==> config.mk <==
export PLATFORM = asap7
export DESIGN_NAME = gafe_ota_scan_ctrl
export DESIGN_NICKNAME = d
export VERILOG_FILES = /design/src/rtl/gafe_pkg.sv /design/src/rtl/gafe_sync2.sv /design/src/rtl/gafe_ota_scan_ctrl.sv
export SDC_FILE = /design/constraint.sdc
export NUM_CORES = 1
export LEC_CHECK = 0
export ABC_AREA = 0
export BUFFER_PORTS_ARGS = -buffer_cell BUFx2_ASAP7_75t_R
export CAP_MARGIN = 20
export CORE_MARGIN = 1
export CORE_UTILIZATION = 55
export CORNER = TC
export DETAILED_ROUTE_END_ITERATION = 12
export PLACE_DENSITY = 0.86
export SLEW_MARGIN = 20
export SYNTH_ARGS = -nofsm -noshare
export SYNTH_HDL_FRONTEND = slang
export SYNTH_SLANG_ARGS = --single-unit
==> constraint.sdc <==
# times in ps, capacitances in fF
create_clock -name clk -period 380 [get_ports clk]
set_clock_uncertainty 5 [all_clocks]
set_input_delay 114 -clock clk [delete_from_list [all_inputs] [get_ports clk]]
set_output_delay 114 -clock clk [all_outputs]
set_load 10 [all_outputs]
==> src/rtl/gafe_pkg.sv <==
// Shared types and constants for the GAFE OTA scan sequencer.
package gafe_pkg;

  localparam int unsigned SYNC_STAGES = 2;

  typedef enum logic [2:0] {
    IDLE,
    SELECT,
    SETTLE,
    SAMPLE,
    OUTPUT
  } state_e;

endpackage

==> src/rtl/gafe_sync2.sv <==
// Reset-to-zero flop chain that brings one asynchronous comparator bit into the clk domain.
module gafe_sync2
  import gafe_pkg::*;
(
  input  logic clk,
  input  logic rst_n,
  input  logic d,
  output logic q
);

  logic [SYNC_STAGES-1:0] sync_q;
  logic [SYNC_STAGES-1:0] sync_d;

  always_comb begin
    sync_d = {sync_q[SYNC_STAGES-2:0], d};
  end

  always_ff @(posedge clk or negedge rst_n) begin
    if (!rst_n) begin
      sync_q <= '0;
    end else begin
      sync_q <= sync_d;
    end
  end

  assign q = sync_q[SYNC_STAGES-1];

endmodule

==> src/rtl/gafe_ota_scan_ctrl.sv <==
// Scans masked OTA channels: power one, settle, count comparator ones, return result.
// Optional GAFE_CHOP_EN adds ota_chop and inverts samples taken while it is high.
module gafe_ota_scan_ctrl
  import gafe_pkg::*;
#(
  parameter int unsigned NUM_CH   = 4,
  parameter int unsigned CH_W     = 2,
  parameter int unsigned SETTLE_W = 8,
  parameter int unsigned SAMPLE_W = 4
) (
  input  logic                clk,
  input  logic                rst_n,
  input  logic                start,
  input  logic                continuous,
  input  logic                stop,
  input  logic [NUM_CH-1:0]   ch_mask,
  input  logic [SETTLE_W-1:0] settle_cycles,
  input  logic [SAMPLE_W-1:0] num_samples,
  input  logic [NUM_CH-1:0]   cmp_in,
  output logic [NUM_CH-1:0]   ota_en,
`ifdef GAFE_CHOP_EN
  output logic                ota_chop,
`endif
  output logic                busy,
  output logic                res_valid,
  input  logic                res_ready,
  output logic [CH_W-1:0]     res_ch,
  output logic [SAMPLE_W-1:0] res_count
);

  localparam int unsigned TMR_W = (SETTLE_W + 1 > SAMPLE_W) ? SETTLE_W + 1 : SAMPLE_W;

  state_e              state_q, state_d;
  logic [CH_W-1:0]     ch_q, ch_d;
  logic [CH_W-1:0]     ptr_q, ptr_d;
  logic [NUM_CH-1:0]   mask_q, mask_d;
  logic [SETTLE_W-1:0] settle_q, settle_d;
  logic [SAMPLE_W-1:0] nsamp_q, nsamp_d;
  logic                cont_q, cont_d;
  logic                stop_pend_q, stop_pend_d;
  logic [TMR_W-1:0]    timer_q, timer_d;
  logic [SAMPLE_W-1:0] count_q, count_d;
  logic [NUM_CH-1:0]   ota_en_q, ota_en_d;
  logic                busy_q, busy_d;
  logic                res_valid_q, res_valid_d;
  logic                chop_q, chop_d;
  logic [NUM_CH-1:0]   cmp_sync;
  logic                samp_bit;

  // cmp_in and ota_en cross into/out of the analog macro: clkbuf_inhibit nets.
  for (genvar g = 0; g < int'(NUM_CH); g++) begin : g_sync
    gafe_sync2 u_sync (
      .clk   (clk),
      .rst_n (rst_n),
      .d     (cmp_in[g]),
      .q     (cmp_sync[g])
    );
  end

  // Lowest set bit at or above p, else lowest set bit overall.
  function automatic logic [CH_W-1:0] pick_ch(input logic [NUM_CH-1:0] m,
                                               input logic [CH_W-1:0]   p);
    logic [CH_W-1:0] r;
    r = '0;
    for (int i = int'(NUM_CH) - 1; i >= 0; i--) begin
      if (m[i]) r = CH_W'(i);
    end
    for (int i = int'(NUM_CH) - 1; i >= 0; i--) begin
      if (m[i] && (i >= int'(p))) r = CH_W'(i);
    end
    return r;
  endfunction

  function automatic logic has_above(input logic [NUM_CH-1:0] m,
                                     input logic [CH_W-1:0]   c);
    logic f;
    f = 1'b0;
    for (int i = 0; i < int'(NUM_CH); i++) begin
      if (m[i] && (i > int'(c))) f = 1'b1;
    end
    return f;
  endfunction

`ifdef GAFE_CHOP_EN
  assign samp_bit = cmp_sync[ch_q] ^ chop_q;
`else
  assign samp_bit = cmp_sync[ch_q];
`endif

  always_comb begin
    state_d     = state_q;
    ch_d        = ch_q;
    ptr_d       = ptr_q;
    mask_d      = mask_q;
    settle_d    = settle_q;
    nsamp_d     = nsamp_q;
    cont_d      = cont_q;
    stop_pend_d = stop_pend_q;
    timer_d     = timer_q;
    count_d     = count_q;
    ota_en_d    = ota_en_q;
    busy_d      = busy_q;
    res_valid_d = res_valid_q;
    chop_d      = chop_q;

    if ((state_q != IDLE) && stop) stop_pend_d = 1'b1;

    unique case (state_q)
      IDLE: begin
        if (start && (|ch_mask)) begin
          mask_d      = ch_mask;
          settle_d    = settle_cycles;
          nsamp_d     = num_samples;
          cont_d      = continuous;
          ptr_d       = '0;
          stop_pend_d = 1'b0;
          busy_d      = 1'b1;
          state_d     = SELECT;
        end
      end
      SELECT: begin
        ch_d           = pick_ch(mask_q, ptr_q);
        ota_en_d       = '0;
        ota_en_d[ch_d] = 1'b1;
        timer_d        = TMR_W'(settle_q) + TMR_W'(1);
        count_d        = '0;
        state_d        = SETTLE;
      end
      SETTLE: begin
        if (timer_q == '0) begin
          timer_d = (nsamp_q == '0) ? '0 : TMR_W'(nsamp_q - SAMPLE_W'(1));
          chop_d  = 1'b0;
          state_d = SAMPLE;
        end else begin
          timer_d = timer_q - TMR_W'(1);
        end
      end
      SAMPLE: begin
        if (samp_bit && (count_q != '1)) count_d = count_q + SAMPLE_W'(1);
        chop_d = ~chop_q;
        if (timer_q == '0) begin
          chop_d      = 1'b0;
          res_valid_d = 1'b1;
          state_d     = OUTPUT;
        end else begin
          timer_d = timer_q - TMR_W'(1);
        end
      end
      OUTPUT: begin
        if (res_ready) begin
          res_valid_d = 1'b0;
          ota_en_d    = '0;
          ptr_d       = (int'(ch_q) == int'(NUM_CH) - 1) ? '0 : ch_q + CH_W'(1);
          if ((!has_above(mask_q, ch_q) && !cont_q) || stop_pend_q || stop) begin
            busy_d      = 1'b0;
            stop_pend_d = 1'b0;
            state_d     = IDLE;
          end else begin
            state_d = SELECT;
          end
        end
      end
      default: state_d = IDLE;
    endcase
  end

  always_ff @(posedge clk or negedge rst_n) begin
    if (!rst_n) begin
      state_q     <= IDLE;
      ch_q        <= '0;
      ptr_q       <= '0;
      mask_q      <= '0;
      settle_q    <= '0;
      nsamp_q     <= '0;
      cont_q      <= 1'b0;
      stop_pend_q <= 1'b0;
      timer_q     <= '0;
      count_q     <= '0;
      ota_en_q    <= '0;
      busy_q      <= 1'b0;
      res_valid_q <= 1'b0;
      chop_q      <= 1'b0;
    end else begin
      state_q     <= state_d;
      ch_q        <= ch_d;
      ptr_q       <= ptr_d;
      mask_q      <= mask_d;
      settle_q    <= settle_d;
      nsamp_q     <= nsamp_d;
      cont_q      <= cont_d;
      stop_pend_q <= stop_pend_d;
      timer_q     <= timer_d;
      count_q     <= count_d;
      ota_en_q    <= ota_en_d;
      busy_q      <= busy_d;
      res_valid_q <= res_valid_d;
      chop_q      <= chop_d;
    end
  end

  assign ota_en    = ota_en_q;
  assign busy      = busy_q;
  assign res_valid = res_valid_q;
  assign res_ch    = ch_q;
  assign res_count = count_q;
`ifdef GAFE_CHOP_EN
  assign ota_chop  = chop_q;
`else
  logic unused_chop;
  assign unused_chop = chop_q;
`endif

endmodule

==> asap7_excerpts/config.mk <==
# From asap7/config.mk (excerpt)
# The design's config.mk overrides what is set with ?=.
export DONT_USE_CELLS          = *x1p*_ASAP7* *xp*_ASAP7*
export DONT_USE_CELLS          += SDF* ICG*
export IO_PLACER_H             ?= M4
export IO_PLACER_V             ?= M5
export PLACE_DENSITY ?= 0.60
export MIN_ROUTING_LAYER       ?= M2
export MIN_CLK_ROUTING_LAYER   ?= M4
export MAX_ROUTING_LAYER       ?= M7
==> asap7_excerpts/tech.lef <==
# From asap7/lef/asap7_tech_1x_201209.lef (excerpt)
LAYER M1
  TYPE ROUTING ;
  DIRECTION VERTICAL ;
  PITCH 0.036 ;
  WIDTH 0.018 ;
END M1
LAYER M2
  TYPE ROUTING ;
  DIRECTION HORIZONTAL ;
  WIDTH 0.018 ;
  PITCH 0.045 0.036 ;
END M2
LAYER M3
  TYPE ROUTING ;
  DIRECTION VERTICAL ;
  PITCH 0.036 ;
  WIDTH 0.018 ;
END M3
LAYER M4
  TYPE ROUTING ;
  DIRECTION HORIZONTAL ;
  PITCH 0.048 ;
  WIDTH 0.024 ;
END M4
LAYER M5
  TYPE ROUTING ;
  DIRECTION VERTICAL ;
  PITCH 0.048 ;
  WIDTH 0.024 ;
END M5
LAYER M6
  TYPE ROUTING ;
  DIRECTION HORIZONTAL ;
  PITCH 0.064 ;
  WIDTH 0.032 ;
END M6
LAYER M7
  TYPE ROUTING ;
  DIRECTION VERTICAL ;
  PITCH 0.064 ;
  WIDTH 0.032 ;
  TYPE ROUTING ;
  DIRECTION VERTICAL ;
END M7
# From asap7/lef/asap7sc7p5t_28_R_1x_220121a.lef (excerpt)
SITE asap7sc7p5t
  CLASS CORE ;
  SIZE 0.054 BY 0.270 ;
END asap7sc7p5t
==> asap7_excerpts/setRC.tcl <==
# From asap7/setRC.tcl (excerpt)
# kohm/um and fF/um, for estimates until the routed wires are extracted.
set_layer_rc -layer M2 -resistance 4.62311E-02 -capacitance 1.84542E-01
set_layer_rc -layer M3 -resistance 3.63251E-02 -capacitance 1.53955E-01
set_layer_rc -layer M4 -resistance 2.03083E-02 -capacitance 1.89434E-01
set_layer_rc -layer M5 -resistance 1.93005E-02 -capacitance 1.71593E-01
set_layer_rc -layer M6 -resistance 1.18619E-02 -capacitance 1.76146E-01
set_layer_rc -layer M7 -resistance 1.25311E-02 -capacitance 1.47030E-01
set_wire_rc -signal -resistance 3.23151E-02 -capacitance 1.73323E-01
set_wire_rc -clock -resistance 5.13971E-02 -capacitance 1.44549E-01
==> asap7_excerpts/cells.lib <==
/* Excerpt of the cell library that the flow read, with its values unchanged. Cells: for some kinds
   of gate, the type with the most instances after synthesis of run 1. It also covers part of the
   worst setup path after layout of run 1. Some of that path's arcs have their delay table, in full.
   Units and nominal conditions, the same in each file, are given once. Other cells, attributes and
   tables are omitted. */
/* asap7/lib/NLDM/asap7sc7p5t_AO_RVT_TT_nldm_211120.lib.gz */
library (asap7sc7p5t_AO_RVT_TT_nldm_211120) {
  delay_model : table_lookup;
  capacitive_load_unit (1,ff);
  leakage_power_unit : "1pW";
  time_unit : "1ps";
  voltage_unit : "1V";
  nom_temperature : 25;
  nom_voltage : 0.7;
  operating_conditions (PVT_0P7V_25C) {
    process : 1;
    temperature : 25;
    voltage : 0.7;
  }
  cell (AO21x1_ASAP7_75t_R) {
    area : 0.08748;
    leakage_power () {
      value : 121.333;
    }
    pin (Y) {
      direction : output;
      function : "(A1 * A2) + (B)";
      max_capacitance : 46.08;
    }
    pin (A1) {
      direction : input;
      capacitance : 0.556025;
    }
    pin (A2) {
      direction : input;
      capacitance : 0.57002;
    }
    pin (B) {
      direction : input;
      capacitance : 0.570737;
    }
  }
}
/* asap7/lib/NLDM/asap7sc7p5t_INVBUF_RVT_TT_nldm_220122.lib.gz */
library (asap7sc7p5t_INVBUF_RVT_TT_nldm_211120) {
  lu_table_template (delay_template_7x7_x1) {
    variable_1 : input_net_transition;
    variable_2 : total_output_net_capacitance;
  }
  cell (BUFx2_ASAP7_75t_R) {
    area : 0.0729;
    pin (Y) {
      direction : output;
      function : "A";
      max_capacitance : 92.16;
      timing () {
        related_pin : "A";
        timing_sense : positive_unate;
        timing_type : combinational;
        cell_rise (delay_template_7x7_x1) {
          index_1 ("5, 10, 20, 40, 80, 160, 320");
          index_2 ("1.44, 2.88, 5.76, 11.52, 23.04, 46.08, 92.16");
          values ( \
            "17.1391, 20.4947, 26.5415, 38.1179, 60.9729, 106.576, 197.685", \
            "18.9382, 22.2233, 28.3809, 39.8884, 62.7182, 108.327, 199.436", \
            "22.2077, 25.515, 31.5351, 43.0399, 65.9169, 111.526, 202.637", \
            "27.6291, 31.04, 37.1229, 48.6769, 71.4952, 117.088, 208.215", \
            "34.9755, 38.488, 44.615, 56.2311, 79.1033, 124.755, 215.846", \
            "44.65, 48.4698, 54.6971, 66.3408, 89.2373, 135.164, 226.117", \
            "56.8816, 61.3067, 67.9985, 79.7046, 102.412, 148.057, 239.265" \
          );
        }
      }
    }
    pin (A) {
      direction : input;
      capacitance : 0.534279;
    }
  }
  cell (INVx1_ASAP7_75t_R) {
    area : 0.04374;
    leakage_power () {
      value : 51.1588;
    }
    pin (Y) {
      direction : output;
      function : "!A";
      max_capacitance : 46.08;
      timing () {
        related_pin : "A";
        timing_sense : negative_unate;
        timing_type : combinational;
        cell_rise (delay_template_7x7_x1) {
          index_1 ("5, 10, 20, 40, 80, 160, 320");
          index_2 ("0.72, 1.44, 2.88, 5.76, 11.52, 23.04, 46.08");
          values ( \
            "6.90715, 9.84125, 15.5755, 26.9756, 49.6911, 95.0852, 185.841", \
            "8.69936, 11.6159, 17.3129, 28.738, 51.4415, 96.774, 187.526", \
            "11.5932, 15.2686, 21.1646, 32.4575, 55.0418, 100.506, 191.151", \
            "15.6899, 20.6986, 28.2361, 39.9619, 62.513, 107.798, 198.791", \
            "21.0838, 28.1233, 38.7407, 54.3196, 77.9532, 123.03, 213.516", \
            "28.5652, 38.3047, 53.061, 74.7708, 106.1, 154.007, 243.749", \
            "38.8422, 52.0426, 72.259, 102.852, 146.785, 210.057, 305.864" \
          );
        }
      }
    }
    pin (A) {
      direction : input;
      capacitance : 0.619928;
    }
  }
}
/* asap7/lib/NLDM/asap7sc7p5t_SEQ_RVT_TT_nldm_220123.lib */
library (asap7sc7p5t_SEQ_RVT_TT_nldm_220123) {
  cell (DFFASRHQNx1_ASAP7_75t_R) {
    area : 0.37908;
    leakage_power () {
      value : 288.555;
    }
    pin (QN) {
      direction : output;
      function : "IQN";
      max_capacitance : 46.08;
    }
    pin (CLK) {
      direction : input;
      capacitance : 0.462899;
    }
    pin (D) {
      direction : input;
      capacitance : 0.561679;
    }
    pin (RESETN) {
      direction : input;
      capacitance : 0.73979;
    }
    pin (SETN) {
      direction : input;
      capacitance : 1.07945;
    }
    ff (IQN,IQNN) {
      clear : "!SETN";
      clocked_on : "CLK";
      next_state : "!D";
      preset : "!RESETN";
    }
  }
}
== Word-level counts from Yosys, hierarchy flattened ==
Cells that the tools add are included.
Operators by class
  $lt $le $gt $ge: 9
  mux-type cells: 47
  eq/ne operators: 13
  add/subtract/negate cells: 5
  reduce and logical (&&, ||, !) cells: 33
Operators by type and width (number)
  $mux 9: 3
  $pmux 9 s3: 1
  $mux 2: 11
  $mux 1: 17
  $pmux 4 s2: 2
  $pmux 3 s5: 1
  $ne 2x2->1 const B: 7
  $mux 3: 4
  $logic_and 1x1->1: 11
  $add 8x1->9 const B: 1
  $logic_not 9->1: 1
  $sub 9x1->9 const B: 1
  $mux 4: 2
  $reduce_and 2->1: 4
  $reduce_and 4->1: 2
  $reduce_bool 2->1: 4
  $eq 3x2->1 const B: 2
  $lt 2x3->1 const B: 2
  $pmux 1 s2: 3
  $reduce_and 3->1: 2
  $reduce_bool 3->1: 2
  $sub 4x1->5 const B: 1
  $add 4x1->4 const B: 1
  $ge 1x2->1 const A: 2
  17 further kinds: 20
Word-level totals
  register bits after elaboration: 52
  word-level logic and storage cells: 124

== Depth between registers and ports, before layout ==
Gate-level depths: netlist of run 1.
  depth in word-level cells: 14
  mapped depth: 8
  gate-level depth less buffers: 7

== Hierarchy ==
Synthesis of run 1 repeated with hierarchy kept, for this count alone.
Second synthesis, totals
  cell total of the unflattened synthesis: 288
  area total of the unflattened synthesis: 42.195 um2
By module, submodules not included
  gafe_ota_scan_ctrl: sequential area each 16.680 um2, area each 38.404 um2, cells an instance 268, times used 1
  gafe_sync2: sequential area each 0.758 um2, area each 0.948 um2, cells an instance 5, times used 4

== Worst setup path after synthesis of run 1 ==
OpenSTA, ideal clock, no wires.
  path type: input to register
  from: in ch_mask[1]
  to: reg nsamp_q[1]
  buffers on the path: 2
  stages on the path: 7
  data required time: 355.7 ps
  library setup time: 19.3 ps
  arrival time: 289.1 ps
  setup slack: 66.7 ps
  cell sequence: OR4x1 > AND2x2 > AND4x1 > BUFx3 > BUFx2 > NOR2x1 > AO21x1
On the way
  longest elaborated chain between the ends: 3
Ends and longest elaborated chain
  start: declaration: line gafe_ota_scan_ctrl.sv:16  | input logic [NUM_CH-1:0] ch_mask,
  $reduce_or 4->1: line gafe_ota_scan_ctrl.sv:110  | if (start && (|ch_mask)) begin
  $logic_and 1x1->1: line gafe_ota_scan_ctrl.sv:110
  $reduce_and 2->1 (no source line)
  end signal: assignment: line gafe_ota_scan_ctrl.sv:189  | nsamp_q <= nsamp_d;
  end: declaration: line gafe_ota_scan_ctrl.sv:38  | logic [SAMPLE_W-1:0] nsamp_q, nsamp_d;
Every way passes these cells.
A chain may end at the register's enable or synchronous reset.

== Worst setup path in the final report of run 1 ==
  from: reg ch_q[0] (netlist: res_ch[0])
  to: out res_ch[0]
RTL lines
  start: declaration: line gafe_ota_scan_ctrl.sv:34  | logic [CH_W-1:0] ch_q, ch_d;
  start signal: assignment: line gafe_ota_scan_ctrl.sv:185  | ch_q <= ch_d;
  end: declaration: line gafe_ota_scan_ctrl.sv:27  | output logic [CH_W-1:0] res_ch,
No word-level cell between the ends.

== Cells and area after synthesis of run 1, for the excerpt's cell types ==
Cells by type
  DFFASRHQNx1: number 52, total area 19.712 um2
  AO21x1: number 37, total area 3.237 um2
  INVx1: number 29, total area 1.268 um2
  BUFx2: number 8, total area 0.583 um2
  types not in the excerpt (30): number 144, total area 14.974 um2
  total: number 270, total area 39.774 um2

== Cell delays on the worst setup path of the routed design of run 1 ==
Extracted parasitics: loads include the wires, and delays are computed at the effective capacitance, not at the whole load.
Start of the path
  path type: register to output
  clock arrival at the launching flip-flop: 60.0 ps
Arcs
  DFFASRHQNx1: arc CLK -> QN, edges rise -> fall, input wire delay 0.0 ps, slew at the input 52.5 ps, fanout 3, output load 2.51 fF, arc delay 78.1 ps
  INVx1: arc A -> Y, edges fall -> rise, input wire delay 0.2 ps, slew at the input 36.2 ps, fanout 5, output load 4.22 fF, arc delay 32.1 ps
  BUFx2: arc A -> Y, edges rise -> rise, input wire delay 0.4 ps, slew at the input 44.7 ps, fanout 1, output load 10.23 fF, arc delay 46.2 ps
At the end point
  arrival time: 218.3 ps
  data required time: 261.0 ps
  setup slack: 42.7 ps

==> summary.md, run 1 <==
| Metric | Value |
|---|---|
| Outcome | `finished, final reports clean` |
| # diodes | `0` |
| Critical path class | `reg -> out` |
| CTS tree | `done` |
| Setup violations, final | `0` |
| Fin Setup TNS | `0 ps` |
| FP Rows | `31` |
| Total global routing overflow | `0` |
| Slowest-stage cell, CP | `DFFASRHQNx1` |
| Avg Cell Area, Syn | `0.1473 um2` |
| Post-Syn Instances | `270` |
| DRC | `0` |
| Synth warnings | `1` |
| Num CTS Buffers | `5` |
| CP cell instances | `INVx1 > BUFx2` |
| CP Capture Type | `output port` |
| Slew Viols, Final | `0` |
| Area growth, synth to finish | `17.60%` |
| Vias per std cell | `6.616` |
| Vias in the first global route | `2584` |
| Drt pass-1 iters | `2` |
| CTS Root Cell | `BUFx2` |
| CTS Sinks | `52` |
| Chip Height | `10.50 um` |
| Seq/Total Area, Yosys | `0.4956` |
| Number of port buffers | `37` |
| Post-DP HPWL | `499.9 um` |
| Routed Antenna Nets | `0` |
| Period utilisation layout | `0.8877` |
| Post-CTS Setup Bufs | `0` |
| Cts-stage hold buffer count | `0` |
| Crit path largest cell delay | `78 ps` |
| Wire per inst | `1.599 um` |
| Clock Path Buffers | `2` |
| Tightest Pin Transition | `222.7 ps` |
| Class of the tightest hold or removal check | `reg -> reg` |
| Worst-Skew Late Latency | `60 ps` |
| Die width | `10.50 um` |
| Final Hold Viols | `0` |
| Worst relative slew slack | `0.3042` |
| Unrepaired setup endpoints after global routing | `no` |
| Synth cell types | `34` |
| Crit path DAT | `218 ps` |
| Commonest non-fill, non-tap cells in the layout | `DFFASRHQNx1, TIEHIx1, BUFx2` |
| Area of the multi-input gates | `17.60 um2` |
| Final WL | `670 um` |
| Share of layout cells above drive strength 1 | `0.2493` |
| Hold WS | `33.97 ps` |
| Crit path launch type | `flip-flop` |
| Routability cong. | `0.5440` |
| Pleak | `30.17 nW` |
| Most used DFF post-synth | `DFFASRHQNx1` |
| Filler cell count | `366` |
| Starting Density | `0.5641` |
| FF+latch area | `19.71 um2` |
| Fin crit period | `337.3 ps` |
| Clock transition at the registers of the reported paths | `53 ps` |
| Pwr per Cell Area | `17770 nW/um2` |
| Max_cap viols | `0` |
| #FFs+latches synth | `52` |
| Core Region | `70.51 um2` |
| Global-route wire length before repair | `1138 um` |
| Full die area | `110.3 um2` |
| DRT iter0 DRCs | `83` |
| Post-Route Utilization | `0.6634` |
| Post-CTS Resized | `0` |
| CP Data Required Time | `261 ps` |
| Gr usage total | `0.07760` |
| Synth async-reset ratio | `1.000` |
| Area of the mapped netlist | `39.77 um2` |
| Maximum vdd drop | `3.790 mV` |
| Highest clock rate | `2.964 GHz` |
| Max Fanout on Critical Path | `5` |
| I/O pin cnt | `38` |
| Nets | `382` |
| Largest net degree at the start of global routing | `53` |
| Vias | `2772` |
| # H-tree levels | `2` |
==> cells in the mapped netlist, types with 5 or more instances <==
| master | number | share of area |
|---|---|---|
| OR2x2 | 6 | 0.013 |
| OAI21x1 | 14 | 0.041 |
| OR3x1 | 9 | 0.020 |
| INVx1 | 29 | 0.032 |
| XOR2x2 | 5 | 0.020 |
| OAI22x1 | 5 | 0.018 |
| BUFx2 | 8 | 0.015 |
| AO21x1 | 37 | 0.081 |
| AO32x1 | 6 | 0.018 |
| AND2x2 | 8 | 0.018 |
| NAND2x1 | 11 | 0.024 |
| OA21x2 | 11 | 0.028 |
| DFFASRHQNx1 | 52 | 0.50 |
| AND3x1 | 10 | 0.022 |
| AOI21x1 | 7 | 0.021 |
| NOR2x1 | 24 | 0.053 |
==> critical path, delay by kind of cell, from the launching register on <==
family	cells	cell delay, ps
buf+inv	2	78
flops	1	78
==> area by class of cell <==
| class | count | share of cell area |
|---|---|---|
| inverter | 31 | 0.02961 |
| multi-input combinational | 174 | 0.3762 |
| clock buffer | 6 | 0.01216 |
| clock inverter | 2 | 0.008728 |
| tap | 62 | 0.03865 |
| tie | 52 | 0.04863 |
| sequential | 52 | 0.4214 |
| timing repair buffer | 40 | 0.06453 |
==> where the power goes <==
group	total (mW)	internal, mW	switching [mW]
sequential	0.330	0.247	0.0837
combinational	0.417	0.196	0.221
clock	0.0836	0.0280	0.0556
total	0.831	0.471	0.361
==> path summary, 6_finish.rpt <==
path,startpoint,slack [ps],depth (start not counted),to
worst max-delay path,res_ch[0]$_DFFE_PN0P_,43,2,res_ch[0]
worst min-delay path,g_sync[1].u_sync.sync_q[0]$_DFF_PN0_,34,1,g_sync[1].u_sync.sync_q[1]$_DFF_PN0_
worst max register to register,settle_q[0]$_DFFE_PN0P_,63,6,timer_q[7]$_DFFE_PN0P_
worst min register to register,g_sync[1].u_sync.sync_q[0]$_DFF_PN0_,34,1,g_sync[1].u_sync.sync_q[1]$_DFF_PN0_
max in group asynchronous,rst_n,238,1,ptr_q[0]$_DFFE_PN0P_
min in group asynchronous,rst_n,88,1,timer_q[4]$_DFFE_PN0P_
==> metrics by stage <==
step | total power [mW] | instances | setup slack (ps) | area [um2]
finish | 0.8313 | 419 | 42.67 | 46.77
global route | 0.8597 | 419 | 34.12 | 46.77
detailed placement | 0.7508 | 411 | 54.26 | 45.80
global placement | 0.7423 | 411 | 61.15 | 45.80
floorplan | 0.6981 | 321 | 66.66 | 42.01
CTS | 0.8302 | 419 | 44.71 | 46.77
==> layer usage <==
metal / vias up / global-route usage / wire length, um
M1: 1041 / - / -
M7: - / 0 / 0
M2: 1540 / 0.1807 / 249
M6: 0 / 0 / 0
M4: 22 / 0.02057 / 67
M3: 169 / 0.1580 / 335
M5: 0 / 0.01989 / 18
==> kinds of logic (layout without fill, tap and decap cells) <==
logic type                count (synthesis)  after routing  synth area share
other                                     1             52          0.001100
xor gates and xnor gates                  6              6           0.02419
AOI/OAI and AO/OA                        90             90            0.2394
and+or+nand+nor                          78             78            0.1789
DFF                                      52             52            0.4956
buffers and inverters                    43             79           0.06085
==> registers in the layout, summed over array words and instances, names as in the netlist <==
signal	cells
stop_pend_q	1
nsamp_q	4
res_count	4
g_sync.u_sync.sync_q	8
busy	1
timer_q	9
cont_q	1
ptr_q	2
res_ch	2
mask_q	4
ota_en	4
state_q	3
res_valid	1
settle_q	8
Note: power is estimated with default switching activity, not from simulation.
==> run 2: changes to the inputs <==
- CTS_BUF_LIST: unset -> BUFx16f_ASAP7_75t_R
==> summary.md, run 2 (synthesis results as in run 1) <==
| Metric | Value |
|---|---|
| Maximum vdd drop | `4.488 mV` |
| Clock transition at the registers of the reported paths | `13 ps` |
| Highest clock rate | `3.191 GHz` |
| Worst r2r src | `settle_q[0]$_DFFE_PN0P_` |
| CTS Sinks | `52` |
| Fin crit period | `313.4 ps` |
| Reg-to-reg endpoint | `timer_q[7]$_DFFE_PN0P_` |
| Period utilisation layout | `0.8247` |
| Crit path launch type | `flip-flop` |
| Biggest register | `timer_q` |
| Unrepaired setup endpoints after global routing | `no` |
| Vias | `2762` |
| Slew Viols, Final | `0` |
| Area growth, synth to finish | `20.35%` |
| Final Hold Viols | `0` |
| Placed Area | `45.80 um2` |
| Worst relative slew slack | `0.3126` |
| Largest registers | `timer_q: 9 flops, g_sync.u_sync.sync_q: 8 flops, settle_q: 8 flops` |
| CTS tree | `done` |
| Clk pwr share | `0.176` |
| Hold Crit Start | `g_sync[1].u_sync.sync_q[0]$_DFF_PN0_` |
| Hold WS | `39.82 ps` |
| NetSw | `370.7 uW` |
| CP Capture Type | `flip-flop` |
| Wire per inst | `1.635 um` |
| Setup violations, final | `0` |
| Post-CTS Setup Bufs | `0` |
| Share of layout cells above drive strength 1 | `0.2493` |
| Post-DP HPWL | `499.9 um` |
| Switching part of the total | `0.4066` |
| Pwr per Cell Area | `19040 nW/um2` |
| Num CTS Buffers | `5` |
| Routability cong. | `0.5440` |
| Outcome | `finished, final reports clean` |
| Max_cap viols | `0` |
| Cts-stage hold buffer count | `0` |
| Full die area | `110.3 um2` |
| DRC | `0` |
| Nets | `382` |
| Gr usage total | `0.08001` |
| Worst-Skew Late Latency | `42 ps` |
| Internal power | `540.9 uW` |
| Tightest Pin Transition | `220.0 ps` |
| I/O pin cnt | `38` |
| Largest net degree at the start of global routing | `53` |
| Post-CTS Resized | `0` |
| Chip Height | `10.50 um` |
| Fin Setup TNS | `0 ps` |
| Commonest non-fill, non-tap cells in the layout | `DFFASRHQNx1, TIEHIx1, AO21x1, BUFx2, INVx1` |
| # H-tree levels | `2` |
| FP Rows | `31` |
| Starting Density | `0.5641` |
| Critical path endpoint | `timer_q[7]$_DFFE_PN0P_` |
| Crit path DAT | `331 ps` |
| Critical path class | `reg -> reg` |
| Pleak | `32.13 nW` |
| CTS Root Cell | `BUFx16f` |
| DRT iter0 DRCs | `75` |
| Die width | `10.50 um` |
| # diodes | `0` |
| Flop pwr share | `0.366` |
| R2R depth | `6` |
| Number of port buffers | `37` |
| Vias per std cell | `6.592` |
| Vias in the first global route | `2584` |
| Flop2flop setup slack | `67 ps` |
| Routed Antenna Nets | `0` |
| Place WS | `54.26 ps` |
| Max reg flops | `9` |
| Post-route cell area | `47.87 um2` |
| Clock Path Buffers | `2` |
| Final WL | `685 um` |
| Filler cell count | `354` |
| Worst Setup SP | `settle_q[0]$_DFFE_PN0P_` |
| Combinational power share | `0.457` |
| Max Fanout on Critical Path | `6` |
| Class of the tightest hold or removal check | `reg -> reg` |
| Drt pass-1 iters | `3` |
| CP Data Required Time | `398 ps` |
| Global-route wire length before repair | `1163 um` |
| Core Region | `70.51 um2` |
| Setup ws final | `66.63 ps` |
| Total global routing overflow | `0` |
[run 2: cell types whose count changed in the layout (fill, tap and decap cells not counted), sizes merged]
cell,before,now
INV,32,33
BUF,46,45
[run 2: worst min path at each step]
stage                                                 endpoint  slack, ps  cells past startpoint
after global routing      g_sync[1].u_sync.sync_q[1]$_DFF_PN0_         40                      1
after CTS                 g_sync[1].u_sync.sync_q[1]$_DFF_PN0_         41                      1
after floorplan           g_sync[0].u_sync.sync_q[1]$_DFF_PN0_         42                      1
after detailed placement  g_sync[2].u_sync.sync_q[1]$_DFF_PN0_         42                      1
final                     g_sync[1].u_sync.sync_q[1]$_DFF_PN0_         40                      1
after global placement    g_sync[1].u_sync.sync_q[1]$_DFF_PN0_         42                      1
[run 2: power by group through the flow]
stage	Combinational [mW]	Sequential, mW	Clock, mW
detailed placement	0.415	0.336	0
global route	0.434	0.340	0.166
global placement	0.407	0.335	0
CTS	0.417	0.334	0.160
floorplan	0.382	0.316	0
finish	0.417	0.334	0.161
[run 2: cell type report]
class | count | area [um2] | share of cell area
clock inverters | 3 | 0.4666 | 0.009747
tie cells | 52 | 2.274 | 0.04752
flip-flops and latches | 52 | 19.71 | 0.4118
repair buffers | 40 | 3.018 | 0.06305
well taps | 62 | 1.808 | 0.03777
multi-input cells | 174 | 17.60 | 0.3677
clock buffers | 5 | 1.604 | 0.03351
inverters | 31 | 1.385 | 0.02894
[run 2: critical path, stage by stage (launching register included)]
cell	delay, ps
DFFASRHQNx1	82
OR4x2	59
OR3x1	39
OR2x2	31
XOR2x2	33
AO22x1	21
AO22x2	23
[run 2: metal layers]
| metal | vias to the layer above | routed length, um | GRT usage |
|---|---|---|---|
| M7 | - | 0 | 0 |
| M6 | 0 | 0 | 0 |
| M5 | 0 | 20 | 0.01989 |
| M4 | 27 | 71 | 0.02278 |
| M3 | 179 | 344 | 0.1625 |
| M2 | 1515 | 249 | 0.1859 |
| M1 | 1041 | - | - |
[run 2: through the flow]
step	utilization	power (mW)	cells
finish	0.6789	0.9116	419
global route	0.6789	0.9398	419
CTS	0.6789	0.9105	419
detailed placement	0.6495	0.7508	411
global placement	0.6495	0.7423	411
floorplan	-	0.6981	321
==> run 3: changes to the inputs <==
- CORE_UTILIZATION: 55 -> 53
- clock period: 380 -> 268 ps (I/O delays scaled with it)
==> summary.md, run 3 (synthesis results as in run 1) <==
| Metric | Value |
|---|---|
| Outcome | `finished with violations` |
| Failing checks | `setup timing` |
| Num CTS Buffers | `5` |
| Post-route cell area | `52.63 um2` |
| Biggest register | `timer_q` |
| Hold WS | `35.67 ps` |
| Crit path DAT | `303 ps` |
| Pwr per Cell Area | `27540 nW/um2` |
| Flop2flop setup slack | `-16 ps` |
| Routability cong. | `0.5539` |
| Largest registers | `timer_q: 9 flops, g_sync.u_sync.sync_q: 8 flops, settle_q: 8 flops` |
| Setup ws final | `-16.04 ps` |
| Post-Route Utilization | `0.7324` |
| Placed Area | `49.50 um2` |
| FP Rows | `31` |
| # diodes | `0` |
| Vias in the first global route | `2788` |
| Cts-stage hold buffer count | `0` |
| Highest clock rate | `3.521 GHz` |
| R2R depth | `8` |
| Total Power | `1.449 mW` |
| Starting Density | `0.5535` |
| CTS tree | `done` |
| Clock transition at the registers of the reported paths | `13 ps` |
| Critical path endpoint | `res_count[1]$_DFFE_PN0P_` |
| CTS Sinks | `52` |
| Vias per std cell | `6.538` |
| Class of the tightest hold or removal check | `in -> reg` |
| Routed Antenna Nets | `0` |
| Crit path launch type | `flip-flop` |
| Worst-Skew Late Latency | `42 ps` |
| Maximum vdd drop | `8.498 mV` |
| Period utilisation layout | `1.060` |
| Slew Viols, Final | `0` |
| Place WS | `-11.23 ps` |
| CP Capture Type | `flip-flop` |
| DRC | `0` |
| Pleak | `40.54 nW` |
| Worst relative slew slack | `0.6953` |
| DRT iter0 DRCs | `45` |
| Tightest Pin Transition | `97.52 ps` |
| Worst Setup SP | `res_ch[1]$_DFFE_PN0P_` |
| Drt pass-1 iters | `3` |
| Gr usage total | `0.08927` |
| Global-route wire length before repair | `1302 um` |
| Worst r2r src | `res_ch[1]$_DFFE_PN0P_` |
| Share of layout cells above drive strength 1 | `0.3375` |
| Wire per inst | `1.738 um` |
| Die width | `10.66 um` |
| Clock Path Buffers | `2` |
| Max Fanout on Critical Path | `4` |
| Critical path class | `reg -> reg` |
| Core Region | `71.86 um2` |
| Chip Height | `10.66 um` |
| Setup violations, final | `10` |
| Vias | `3040` |
| CTS Root Cell | `BUFx16f` |
| Fin Setup TNS | `-74.04 ps` |
| Commonest non-fill, non-tap cells in the layout | `DFFASRHQNx1, TIEHIx1, BUFx3` |
| Final WL | `808 um` |
| Unrepaired setup endpoints after global routing | `yes` |
| Reg-to-reg endpoint | `res_count[1]$_DFFE_PN0P_` |
| Area growth, synth to finish | `32.33%` |
| Full die area | `113.7 um2` |
| Largest net degree at the start of global routing | `36` |
| Cells after DPL | `447` |
| Nets | `428` |
| Fin crit period | `284.0 ps` |
| Post-DP HPWL | `569.6 um` |
| Final Hold Viols | `0` |
| # H-tree levels | `2` |
| Number of port buffers | `37` |
| Fin cells | `465` |
| I/O pin cnt | `38` |
| CP Data Required Time | `287 ps` |
| Max reg flops | `9` |
| Max_cap viols | `0` |
| Total global routing overflow | `0` |
==> run 3: cell types whose count changed in the layout (fill, tap and decap cells not counted), sizes merged <==
cell     change
CKINVDC      -1
INV          +1
BUF         +46
==> run 3: critical path: stages (launching register included) <==
cell         delay, ps
DFFASRHQNx1         62
BUFx3               25
INVx3                9
AO21x1              21
AO32x1              31
OR4x1               50
BUFx6f              26
OAI21x1             11
OA211x2             27
==> run 3: cell type report <==
class,instances,area (um2)
Fill cell,324,19.23
Clock buffer,5,1.604
Multi-Input combinational cell,174,17.83
Timing Repair Buffer,86,7.727
Clock inverter,3,0.2333
Tie cell,52,2.274
Sequential cell,52,19.71
Tap cell,62,1.808
Inverter,31,1.443
==> run 3: how the worst min path moves through the flow <==
stage | from | to | slack (ps) | depth (start not counted)
after floorplan | g_sync[0].u_sync.sync_q[0]$_DFF_PN0_ | g_sync[0].u_sync.sync_q[1]$_DFF_PN0_ | 42 | 1
after global placement | g_sync[3].u_sync.sync_q[0]$_DFF_PN0_ | g_sync[3].u_sync.sync_q[1]$_DFF_PN0_ | 42 | 1
after detailed placement | g_sync[1].u_sync.sync_q[0]$_DFF_PN0_ | g_sync[1].u_sync.sync_q[1]$_DFF_PN0_ | 42 | 1
after CTS | cmp_in[0] | g_sync[0].u_sync.sync_q[0]$_DFF_PN0_ | 36 | 1
after global routing | cmp_in[3] | g_sync[3].u_sync.sync_q[0]$_DFF_PN0_ | 35 | 1
final | cmp_in[0] | g_sync[0].u_sync.sync_q[0]$_DFF_PN0_ | 36 | 1
==> run 3: metal layers <==
layer	global-route usage	share of wire	wire (um)	vias to the layer above
M3	0.1811	0.50	405	240
M2	0.2039	0.34	275	1637
M4	0.02705	0.13	101	30
M6	0	0	0	0
M7	0	0	0	-
M1	-	-	-	1133
M5	0.02551	0.033	27	0
==> run 3: repair_timing <==
action,4_1_cts,5_1_grt
setup buffers,5,6
gates cloned,0,0
endpoints found under the setup margin,14,16
pin swaps,12,8
gates resized for setup,9,3
hold endpoints to repair,0,0
==> run 3: report_power, final <==
part	internal (mW)	switching, mW
Sequential	0.354	0.0834
Combinational	0.395	0.393
Clock	0.134	0.0895
